$ cat src/rtl/mem_word_array_pkg.sv
// Shared types and constants for the word array controller and its storage.
package mem_word_array_pkg;

  // Controller states: hardware clear sweep, waiting for a request, holding a read response.
  typedef enum logic [1:0] {
    StClear = 2'd0,
    StIdle  = 2'd1,
    StResp  = 2'd2
  } state_e;

  // Encoding of req_rw.
  localparam logic RwRead  = 1'b0;
  localparam logic RwWrite = 1'b1;

endpackage

$ cat src/rtl/mem_word_store.sv
// DEPTH x WIDTH register storage: one masked write port, one combinational read port.
// Storage is deliberately not reset; the controller zeroes it with a clear sweep.
module mem_word_store #(
  parameter int unsigned WIDTH = 8,
  parameter int unsigned DEPTH = 8,
  localparam int unsigned AW = $clog2(DEPTH)
) (
  input  logic             clk,
  input  logic             we,
  input  logic [AW-1:0]    waddr,
  input  logic [WIDTH-1:0] wdata,
  input  logic [WIDTH-1:0] wmask,
  input  logic [AW-1:0]    raddr,
  output logic [WIDTH-1:0] rdata
);

  logic [WIDTH-1:0] mem_q [DEPTH];
  logic [WIDTH-1:0] mem_d [DEPTH];

  // Next-state of the array: merge masked write data into the addressed word.
  always_comb begin
    mem_d = mem_q;
    if (we && (32'(waddr) < DEPTH)) begin
      mem_d[waddr] = (mem_q[waddr] & ~wmask) | (wdata & wmask);
    end
  end

  // Storage register, no reset.
  always_ff @(posedge clk) begin
    mem_q <= mem_d;
  end

  // Combinational read; addresses past the last word read as zero.
  always_comb begin
    rdata = '0;
    if (32'(raddr) < DEPTH) begin
      rdata = mem_q[raddr];
    end
  end

endmodule

$ cat src/rtl/mem_word_array.sv
// Word array controller: valid/ready request port, registered read response,
// post-reset and on-demand clear sweep over the storage.
module mem_word_array
  import mem_word_array_pkg::*;
#(
  parameter int unsigned WIDTH = 8,
  parameter int unsigned DEPTH = 8,
  localparam int unsigned AW = $clog2(DEPTH)
) (
  input  logic             clk,
  input  logic             rst_n,
  input  logic             req_valid,
  output logic             req_ready,
  input  logic             req_rw,
  input  logic [AW-1:0]    req_addr,
  input  logic [WIDTH-1:0] req_wdata,
  input  logic [WIDTH-1:0] req_wmask,
  input  logic             clear_req,
  output logic             rsp_valid,
  input  logic             rsp_ready,
  output logic [WIDTH-1:0] rsp_data,
  output logic             rsp_err,
  output logic             busy
);

  state_e           state_q, state_d;
  logic [AW-1:0]    clr_cnt_q, clr_cnt_d;
  logic             rsp_valid_q, rsp_valid_d;
  logic [WIDTH-1:0] rsp_data_q, rsp_data_d;
  logic             rsp_err_q, rsp_err_d;

  logic             st_we;
  logic [AW-1:0]    st_waddr;
  logic [WIDTH-1:0] st_wdata;
  logic [WIDTH-1:0] st_wmask;
  logic [WIDTH-1:0] st_rdata;

  logic             accept;
  logic             addr_ok;
  logic             clr_last;

  // Request handshake; a pending clear_req blocks acceptance so clear wins any collision.
  always_comb begin
    req_ready = ((state_q == StIdle) || ((state_q == StResp) && rsp_ready)) && !clear_req;
    accept    = req_valid && req_ready;
    addr_ok   = 32'(req_addr) < DEPTH;
    clr_last  = clr_cnt_q == AW'(DEPTH - 1);
  end

  // Next-state, storage write port and response register updates.
  always_comb begin
    state_d     = state_q;
    clr_cnt_d   = clr_cnt_q;
    rsp_valid_d = rsp_valid_q;
    rsp_data_d  = rsp_data_q;
    rsp_err_d   = rsp_err_q;
    st_we       = 1'b0;
    st_waddr    = req_addr;
    st_wdata    = req_wdata;
    st_wmask    = req_wmask;

    unique case (state_q)
      StClear: begin
        st_we       = 1'b1;
        st_waddr    = clr_cnt_q;
        st_wdata    = '0;
        st_wmask    = '1;
        rsp_valid_d = 1'b0;
        if (clr_last) begin
          state_d   = StIdle;
          clr_cnt_d = '0;
        end else begin
          clr_cnt_d = clr_cnt_q + AW'(1);
        end
      end

      StIdle, StResp: begin
        // A consumed response retires unless a new read reloads it below.
        if ((state_q == StResp) && rsp_ready) begin
          rsp_valid_d = 1'b0;
          state_d     = StIdle;
        end
        if (clear_req && ((state_q == StIdle) || rsp_ready)) begin
          state_d     = StClear;
          clr_cnt_d   = '0;
          rsp_valid_d = 1'b0;
        end else if (accept) begin
          if (req_rw == RwWrite) begin
            st_we = addr_ok;
          end else begin
            rsp_valid_d = 1'b1;
            rsp_data_d  = addr_ok ? st_rdata : '0;
            rsp_err_d   = !addr_ok;
            state_d     = StResp;
          end
        end
      end

      default: begin
        state_d   = StClear;
        clr_cnt_d = '0;
      end
    endcase
  end

  // Controller state and response registers.
  always_ff @(posedge clk or negedge rst_n) begin
    if (!rst_n) begin
      state_q     <= StClear;
      clr_cnt_q   <= '0;
      rsp_valid_q <= 1'b0;
      rsp_data_q  <= '0;
      rsp_err_q   <= 1'b0;
    end else begin
      state_q     <= state_d;
      clr_cnt_q   <= clr_cnt_d;
      rsp_valid_q <= rsp_valid_d;
      rsp_data_q  <= rsp_data_d;
      rsp_err_q   <= rsp_err_d;
    end
  end

  assign rsp_valid = rsp_valid_q;
  assign rsp_data  = rsp_data_q;
  assign rsp_err   = rsp_err_q;
  assign busy      = (state_q == StClear);

  mem_word_store #(
    .WIDTH(WIDTH),
    .DEPTH(DEPTH)
  ) u_store (
    .clk  (clk),
    .we   (st_we),
    .waddr(st_waddr),
    .wdata(st_wdata),
    .wmask(st_wmask),
    .raddr(req_addr),
    .rdata(st_rdata)
  );

endmodule

$ cat config.mk
export PLATFORM = asap7
export DESIGN_NAME = mem_word_array
export DESIGN_NICKNAME = d
export VERILOG_FILES = /design/src/rtl/mem_word_array_pkg.sv /design/src/rtl/mem_word_store.sv /design/src/rtl/mem_word_array.sv
export SDC_FILE = /design/constraint.sdc
export NUM_CORES = 1
export LEC_CHECK = 0
export BUFFER_PORTS_ARGS = -buffer_cell BUFx2_ASAP7_75t_R
export CORE_MARGIN = 2.5
export CORE_UTILIZATION = 45
export CORNER = BC
export DETAILED_ROUTE_END_ITERATION = 8
export PLACE_DENSITY_LB_ADDON = 0.05
export SLEW_MARGIN = 20
export SYNTH_ARGS = -nofsm -noshare
export SYNTH_HDL_FRONTEND = slang
export SYNTH_SLANG_ARGS = --single-unit
$ cat constraint.sdc
# times in ps, capacitances in fF
create_clock -name clk -period 765 [get_ports clk]
set_clock_uncertainty 15 [all_clocks]
set_input_delay 38.25 -clock clk [delete_from_list [all_inputs] [get_ports clk]]
set_output_delay 38.25 -clock clk [all_outputs]
set_load 2 [all_outputs]
**Yosys cells after proc, flatten, opt, wreduce, memory -nomap -nowiden**

Index checks and enable logic that the tools add are counted.

- Reductions and logical operators: 12
- Order comparisons: 3
- Add/sub/neg operators: 1
- Mux-type cells: 30
- Eq/ne operators: 5
- Bitwise gates (word level): 8

Operators by type and width:

| cell | count |
|---|---|
| $bwmux 64 | 1 |
| $mux 8 | 7 |
| $bmux 8 s3 | 2 |
| $demux 8 s3 | 1 |
| $and 8x8->8 | 2 |
| $mux 2 | 5 |
| $mux 3 | 3 |
| $ge 4x4->1 const B | 2 |
| $not 3->4 | 2 |
| $not 8->8 | 1 |
| $or 8x8->8 | 1 |
| $mux 1 | 7 |
| $pmux 3 s2 | 1 |
| $logic_and 1x1->1 | 5 |
| $lt 4x1->1 const B | 1 |
| $pmux 1 s2 | 2 |
| $pmux 2 s2 | 1 |
| $reduce_and 4->1 | 1 |
| $add 3x1->3 const B | 1 |
| $eq 3x3->1 const B | 1 |
| $eq 2x1->1 const B | 1 |
| $eq 2x2->1 const B | 1 |
| $logic_not 2->1 | 1 |
| $logic_or 1x1->1 | 2 |
| 6 further kinds | 7 |

- Bits of input ports: 25
- Output and inout bits: 12
- Register bits: 78
- Logic and storage cells: 71

**Longest topological paths before layout**

Gate-level depths: netlist (run 1).

- Depth after elaboration: 9
- Gate-level depth with buffers: 9
- Mapped depth without buffers: 6

**Cells and area by module**

A second synthesis (run 1) with hierarchy kept.

- Cell total of the unflattened synthesis: 558
- Area, all modules: 66.120 µm²

By module, submodules not included:

| module | cells each | area an instance (µm²) | times used | sequential area each (µm²) |
|---|---|---|---|---|
| mem_word_store | 457 | 53.334 | 1 | 18.662 |
| mem_word_array | 101 | 12.787 | 1 | 5.307 |

**Least setup slack after synthesis (run 1)**

No wires, ideal clock.

- Path type: reg-to-reg
- Start point: reg state_q[0]
- End point: reg u_store.mem_q[14] (netlist bit)
- Stages on the path, launching flop included: 8
- Clock period less this slack: 250.5 ps
- Buffers on the path: 2
- Arrival: 228.0 ps
- Data required time: 742.5 ps
- Slack: 514.5 ps
- Library setup time: 7.5 ps
- Cell sequence: DFFASRHQNx1 > BUFx12f > AND3x2 > BUFx3 > OR3x1 > OA211x2 > OR5x2 > AO22x2

- Word-level cells in the longest chain between the ends: 9
- Elaborated cells on any way between the ends: 30
- Classes of those cells: order compare: 2; eq/ne: 2; mux: 12; bitwise: 5; reduce/logical: 9

RTL lines:

| what | RTL line | source |
|---|---|---|
| start, declared | mem_word_array.sv:26 | `state_e state_q, state_d;` |
| start signal, assigned | mem_word_array.sv:109 | `state_q <= StClear;` |
| start signal, assigned | mem_word_array.sv:115 | `state_q <= state_d;` |
| $logic_not 2->1 | mem_word_array.sv:62 | `unique case (state_q)` |
| $mux 3 | mem_word_array.sv:62 |  |
| $not 3->4 | mem_word_store.sv:24 | `mem_d[waddr] = (mem_q[waddr] & ~wmask) \| (wdata & wmask);` |
| $bmux 8 s3 | mem_word_store.sv:24 |  |
| $mux 8 (implied by the code) (2 in a row) | mem_word_store.sv:24 |  |
| $and 8x8->8 | mem_word_store.sv:24 |  |
| $or 8x8->8 | mem_word_store.sv:24 |  |
| $bwmux 64 | mem_word_store.sv:24 |  |
| end signal, assigned | mem_word_store.sv:30 | `mem_q <= mem_d;` |
| end, declared | mem_word_store.sv:17 | `logic [WIDTH-1:0] mem_q [DEPTH];` |

Several ways; a longest one is shown, not always the timed one. The select of a mux whose other input is x is not followed.
A chain may end at the register's enable or synchronous reset.

**Worst setup path in the final report (run 1)**

- Start point: reg state_q[1]
- End point: reg u_store.mem_q[6] (netlist bit)

The elaborated chain is that of the path after synthesis.

==> results by group, run 1 <==
Status
  • Outcome: completed

Clock network
  • CTS tree: done
  • CTS Sinks: 78
  • H-tree depth: 3
  • Worst-Skew Late Latency: about 50 ps
  • Root buffer cell: BUFx4
  • Worst-path clk slew: a little under 20 ps
  • Clock Tree Buf Depth: 2
  • Num CTS Buffers: 9
  • Post-CTS Repair Setup Buffers: 0

Critical path
  • Buf/Inv on CP: 1
  • Worst setup path start: state_q[1]
  • Levels on crit path: 6
  • Critical Path End: u_store.mem_q[6]
  • R2R Setup Slk: slightly below 400 ps
  • CP max stage delay: around 92 ps
  • Worst EP required: about 800 ps
  • Worst path arrival time: between 400 and 500 ps
  • Critical Path Fanout Max: 21
  • Crit path max-delay family: simple AND/OR/NAND/NOR gates
  • Crit Reg-Reg Endpoint: u_store.mem_q[6]
  • Crit end category: register
  • Reg2reg start: state_q[1]
  • CP Class: register to register
  • Cell Chain, Critical Path: NAND2x2 > INVx2 > OR3x1 > AOI221x1 > OR5x2 > AO22x2
  • Setup crit start kind: register
  • Crit-path slowest cell: DFFASRHQNx1
  • Reg2Reg Depth: 6

Yosys
  • Ys flop type: DFFHQNx1
  • Synth area leader: DFFHQNx1
  • Post-synthesis xor/xnor area fraction: 0
  • Flops & latches, synth: a little under 80
  • Cells after synthesis: between 600 and 700
  • Top post-synthesis cells by area: DFFHQNx1 (25%), AO22x2 (12%), OA211x2 (9.1%)
  • Post-synthesis simple-gate area fraction: 0.2419
  • Average cell area after synthesis: 0.1229 um^2
  • Sequential area share after synthesis: 0.3157
  • Post-synthesis adder-cell area fraction: 0
  • Post-synth ARST share: 0.1795
  • Top cell type's share of synthesized area: 0.2458
  • Compound-Gate Fraction of Synth Area: 0.3399
  • Largest family of logic cells by synthesized area: compound AO/OA/AOI/OAI gates
  • YS warnings: 1
  • Top-count cell post-synth: INVx1
  • Synth unique cells: 34
  • Top cells by instance count after synthesis: INVx1 (91), AO22x2 (64), DFFHQNx1 (64), AND3x1 (63), OA211x2 (59)
  • Synthesized area: roughly 76 um^2

Drt
  • Wirelength, routed: 2.215 mm
  • Routed length per instance: roughly 3 um
  • Drt first pass iters: 4
  • Drt first-iter violations: 185
  • Antenna-violating nets left: 0
  • Vias per cell: between 8 and 9
  • DR vias: between 6000 and 7000
  • Drt drc: 0

Finish
  • Reg area: 23.97 um^2
  • Nets: 665
  • Fill cells: between 900 and 1000
  • Design area: between 80 and 90 um^2
  • Synth-to-Final Area Change: 5.587%
  • N_diodes: 0
  • Share of layout cells above drive strength 1: 0.4047
  • Multi-input logic area: approximately 44 um^2
  • Final std cells w/o fill: roughly 740

Timing
  • Fmax: 2648 MHz
  • Crit path time final: approximately 380 ps
  • Endpoints failing setup: 0
  • RSZ-0062 raised after global routing: no
  • Relative slew slack: 0.2791
  • Hold slack final: about 7.5 ps
  • Final Slew Violations: 0
  • Setup TNS Final: 0 ps
  • Setup WS post-layout: around 390 ps
  • Worst-margin pin slew: 230.7 ps
  • Final-report hold violation count: 0
  • Final period util: 0.4937

Power and ir drop
  • Power Density: roughly 13000 mW/mm^2
  • Maximum vdd drop: about 3.4 mV
  • Leakage power: 0.05009 uW

Die
  • Row Count: 47
  • Die ar.: roughly 320 um^2
  • Initial Util: 0.4636
  • Io pins: 37
  • Core area: approximately 160 um^2
  • Die extent in x: about 18 um
  • Die height: 17.99 um

Worst hold path
  • HP Start: rsp_ready
  • Hold Crit Class: input pin to register
  • Hold Crit Depth: 4

Place
  • Place WS: ~390 ps
  • Placed cell areas: slightly below 80 um^2
  • Post-DP HPWL: ~1.6 mm
  • Port Buffers: 35
  • Final RePlAce weighted congestion: around 0.63
  • # placed instances: a little over 700

Global route
  • First-pass GRT wire length: 3.178 mm
  • Total grt overflow: 0
  • M4 GRT Util: 0.02935
  • M3 usage: 0.1537
  • Largest net degree at the start of global routing: ~70
  • GRT Resource Usage Total: 0.08114
  • M2 GRT Util: 0.1892
  • Vias in the first global route: 5205
  • Most used routing layer: M2

Flow run
  • Maxcap violations: 0
[worst min path at each step]
stage / endpoint / slack [ps]
floorplan: clr_cnt_q[0] / 6
global placement: clr_cnt_q[0] / 27
detailed placement: clr_cnt_q[1] / 28
CTS: state_q[1] / 5
global route: state_q[1] / 5
finish: state_q[1] / 7
[kinds of logic (layout without fill, tap and decap cells)]
| family | count (synthesis) | after routing |
|---|---|---|
| other | 2 | 15 |
| DFF | 78 | 78 |
| buffers and inverters | 134 | 148 |
| AOI/OAI and AO/OA | 206 | 206 |
| and+or+nand+nor | 198 | 198 |
[where the power goes]
part | internal, uW | switching (uW) | total, uW | leakage, uW
combinational | 286 | 370 | 656 | 0.0367
sequential | 266 | 55.6 | 322 | 0.0121
clock | 42.0 | 61.8 | 104 | 0.00130
[routing by layer]
layer / up-vias / wire [um]
M1: 2234 / -
M2: 3457 / 898
M3: 437 / 998
M4: 43 / 259
M5: 2 / 59
M6: 0 / 0
M7: - / 0
[timing repair]
item,in CTS,in global routing
hold buffers,5,0
hold endpoints to repair,16,0
resized for setup,0,0
[registers in the layout, summed over array words and instances, names as in the netlist]
name	cells
rsp_valid	1
clr_cnt_q	3
state_q	2
rsp_data	8
u_store.mem_q	64
[layout by cell type (no fill, tap or decap), types with 8 or more instances in the layout]
cell type and n:
NAND2x1 45, OR3x1 27, OA21x2 20, OA211x2 59, INVx1 91, AOI221x1 8
AO22x2 64, AOI211x1 9, AND3x1 63, BUFx2 40, AO21x1 40, BUFx4 9
DFFASRHQNx1 14, OR5x2 8, OR2x2 12, AND2x2 26, DFFHQNx1 64, TIEHIx1 14
[worst register-to-register path, stage by stage, from the launching register on]
cell	delay (ps)
DFFASRHQNx1	92
NAND2x2	52
INVx2	46
OR3x1	49
AOI221x1	32
OR5x2	61
AO22x2	29
[area by class of cell]
cell class / instances / area share
multi-input cells: 404 / 0.5510
inverters: 92 / 0.05037
flip-flops and latches: 78 / 0.2990
tie cells: 15 / 0.008183
repair buffers: 40 / 0.03637
clock buffers: 10 / 0.01437
clock inverters: 6 / 0.006547
well taps: 94 / 0.03419
[metrics by stage]
stage	util	total power, uW
2_1_floorplan	-	895.9
3_3_place_gp	0.4771	972.5
3_5_place_dp	0.4771	975.5
4_1_cts	0.4895	1075
5_1_grt	0.4895	1111
6_report	0.4895	1081
No activity file was read; power rests on OpenSTA's default activity.
==> run 2: changes to the inputs <==
==> constraint.sdc (replaced) <==
# times in ps, capacitances in fF
create_clock -name clk -period 354 [get_ports clk]
set_clock_uncertainty 15 [all_clocks]
set_input_delay 17.7 -clock clk [delete_from_list [all_inputs] [get_ports clk]]
set_output_delay 17.7 -clock clk [all_outputs]
set_load 2 [all_outputs]
==> run 2 against run 1 <==
Net effect: fmax rose by 21%; total power rose by 120%; critical endpoint is now u_store.mem_q[11]; design area rose by 3.2%.
==> results by group, run 2 (same netlist as run 1, synthesis figures left out) <==
Status
  • Outcome: completed

Drt
  • Drt drc: 0
  • Drt first pass iters: 4
  • M4 Routed Length: ~220 um
  • Drt first-iter violations: roughly 160
  • Routed length per instance: roughly 3 um
  • Vias per cell: around 8.1
  • DR vias: between 6000 and 7000
  • Wirelength, routed: between 2 and 2.5 mm
  • Wl on M2: roughly 930 um
  • Antenna-violating nets left: 0
  • WL M3: approximately 1.1 mm

Critical path
  • CP Class: register to register
  • R2R Setup Slk: around 42 ps
  • Crit Reg-Reg Endpoint: u_store.mem_q[11]
  • Worst path arrival time: approximately 340 ps
  • Worst EP required: between 300 and 400 ps
  • Reg2reg start: state_q[0]
  • Critical Path Fanout Max: 19
  • Crit end category: register
  • Setup crit start kind: register
  • Reg2Reg Depth: 7

Clock network
  • CTS Sinks: slightly below 80
  • Clock Tree Buf Depth: 2
  • CTS tree: done
  • Worst-Skew Late Latency: between 40 and 50 ps
  • Worst-path clk slew: approximately 21 ps
  • Num CTS Buffers: 9
  • H-tree depth: 3
  • Root buffer cell: BUFx4

Finish
  • Multi-input logic area: about 44 um^2
  • Share of layout cells above drive strength 1: 0.4311
  • Nets: 695
  • Most frequent cells in the layout: INVx1 (91), AO22x2 (64), DFFHQNx1 (64)
  • Biggest register: u_store.mem_q
  • Commonest non-fill, non-tap cell in the layout: INVx1
  • Largest register FFs: 64
  • Fill cells: 943
  • Reg area: roughly 24 um^2
  • N_diodes: 0
  • Synth-to-Final Area Change: 9.005%

Timing
  • Setup TNS Final: 0 ps
  • RSZ-0062 raised after global routing: no
  • Endpoints failing setup: 0
  • Final period util: 0.8811
  • Final-report hold violation count: 0
  • Crit path time final: between 300 and 400 ps
  • Worst-margin pin slew: between 100 and 150 ps
  • Relative slew slack: 0.6580
  • Final Slew Violations: 0
  • Fmax: between 3000 and 4000 MHz

Power and ir drop
  • Maximum vdd drop: just under 7 mV
  • Leakage power: roughly 0.052 uW
  • Power Density: approximately 29000 mW/mm^2
  • Final Power: about 2400 uW

Worst hold path
  • Hold Crit Class: input pin to asynchronous set/reset pin

Flow run
  • Maxcap violations: 0

Global route
  • First-pass GRT wire length: between 3 and 4 mm
  • Total grt overflow: 0
  • Vias in the first global route: 5463
  • Largest net degree at the start of global routing: 33
  • GRT Resource Usage Total: 0.08205

Die
  • Die height: 17.99 um
  • Die ar.: about 320 um^2
  • Die extent in x: about 18 um
  • Initial Util: 0.4636
  • Core area: between 150 and 200 um^2
  • Io pins: 37
  • Row Count: between 40 and 50

Place
  • Post-DP HPWL: around 1.5 mm
  • Final RePlAce weighted congestion: just under 0.6
  • Port Buffers: 35
run 2: cell types whose count changed in the layout (fill, tap and decap cells not counted):
| cell | change |
|---|---|
| BUFx2 | +15 |
| BUFx3 | +15 |
| BUFx12 | +1 |
| BUFx6f | +1 |
| INVx4 | -1 |
| INVx5 | -1 |
run 2: critical path, stage by stage (launching register included):
cell and delay, ps:
DFFASRHQNx1 62, NAND2x2 28, INVx2 27, AND3x1 42, OR2x2 40, NAND2x1 42, AO22x2 29, BUFx2 13
run 2: power breakdown:
| part | leakage, uW | switching, uW | internal [uW] |
|---|---|---|---|
| combinational | 0.0389 | 830 | 652 |
| clock | 0.00143 | 129 | 109 |
| sequential | 0.0121 | 100 | 575 |
run 2: final cells by class:
class,instances,area share
multi-input combinational,404,0.5337
tap,94,0.03312
clock buffer,12,0.01761
clock inverter,4,0.004051
sequential,78,0.2896
inverter,92,0.04879
tie,15,0.007927
timing repair buffer,70,0.06518
run 2: through the flow:
stage                     setup WS [ps]  area (um^2)  std cells    util  hold slack, ps
after detailed placement          49.93        79.59        734  0.4860           7.454
after floorplan                   103.5        76.50        631       -          -14.20
after global placement            50.75        79.59        734  0.4860           7.095
final                             42.09        82.77        769  0.5054          0.5171
after CTS                         46.64        82.62        767  0.5045         0.05276
after global routing              36.08        82.77        769  0.5054          0.5941
run 2: how the worst max path moves through the flow:
| stage | from | endpoint | depth (start not counted) |
|---|---|---|---|
| 6_report | state_q[0] | u_store.mem_q[11] | 7 |
| 5_1_grt | state_q[0] | u_store.mem_q[11] | 7 |
| 4_1_cts | state_q[0] | u_store.mem_q[11] | 7 |
| 3_5_place_dp | state_q[0] | u_store.mem_q[35] | 6 |
| 3_3_place_gp | state_q[0] | u_store.mem_q[35] | 6 |
| 2_1_floorplan | state_q[0] | u_store.mem_q[14] | 7 |
run 2: timing repair:
item                                   4_1_cts  5_1_grt
setup buffers                                0        0
resized for setup                            0        0
endpoints found under the hold margin       32        2
hold buffers                                17        2
run 2: routing by layer:
metal	share of wire	vias up	track usage
M1	-	2294	-
M2	0.41	3526	0.1986
M3	0.47	406	0.1627
M4	0.098	25	0.01896
M5	0.015	0	0.01538
M6	0	0	0
M7	0	-	0
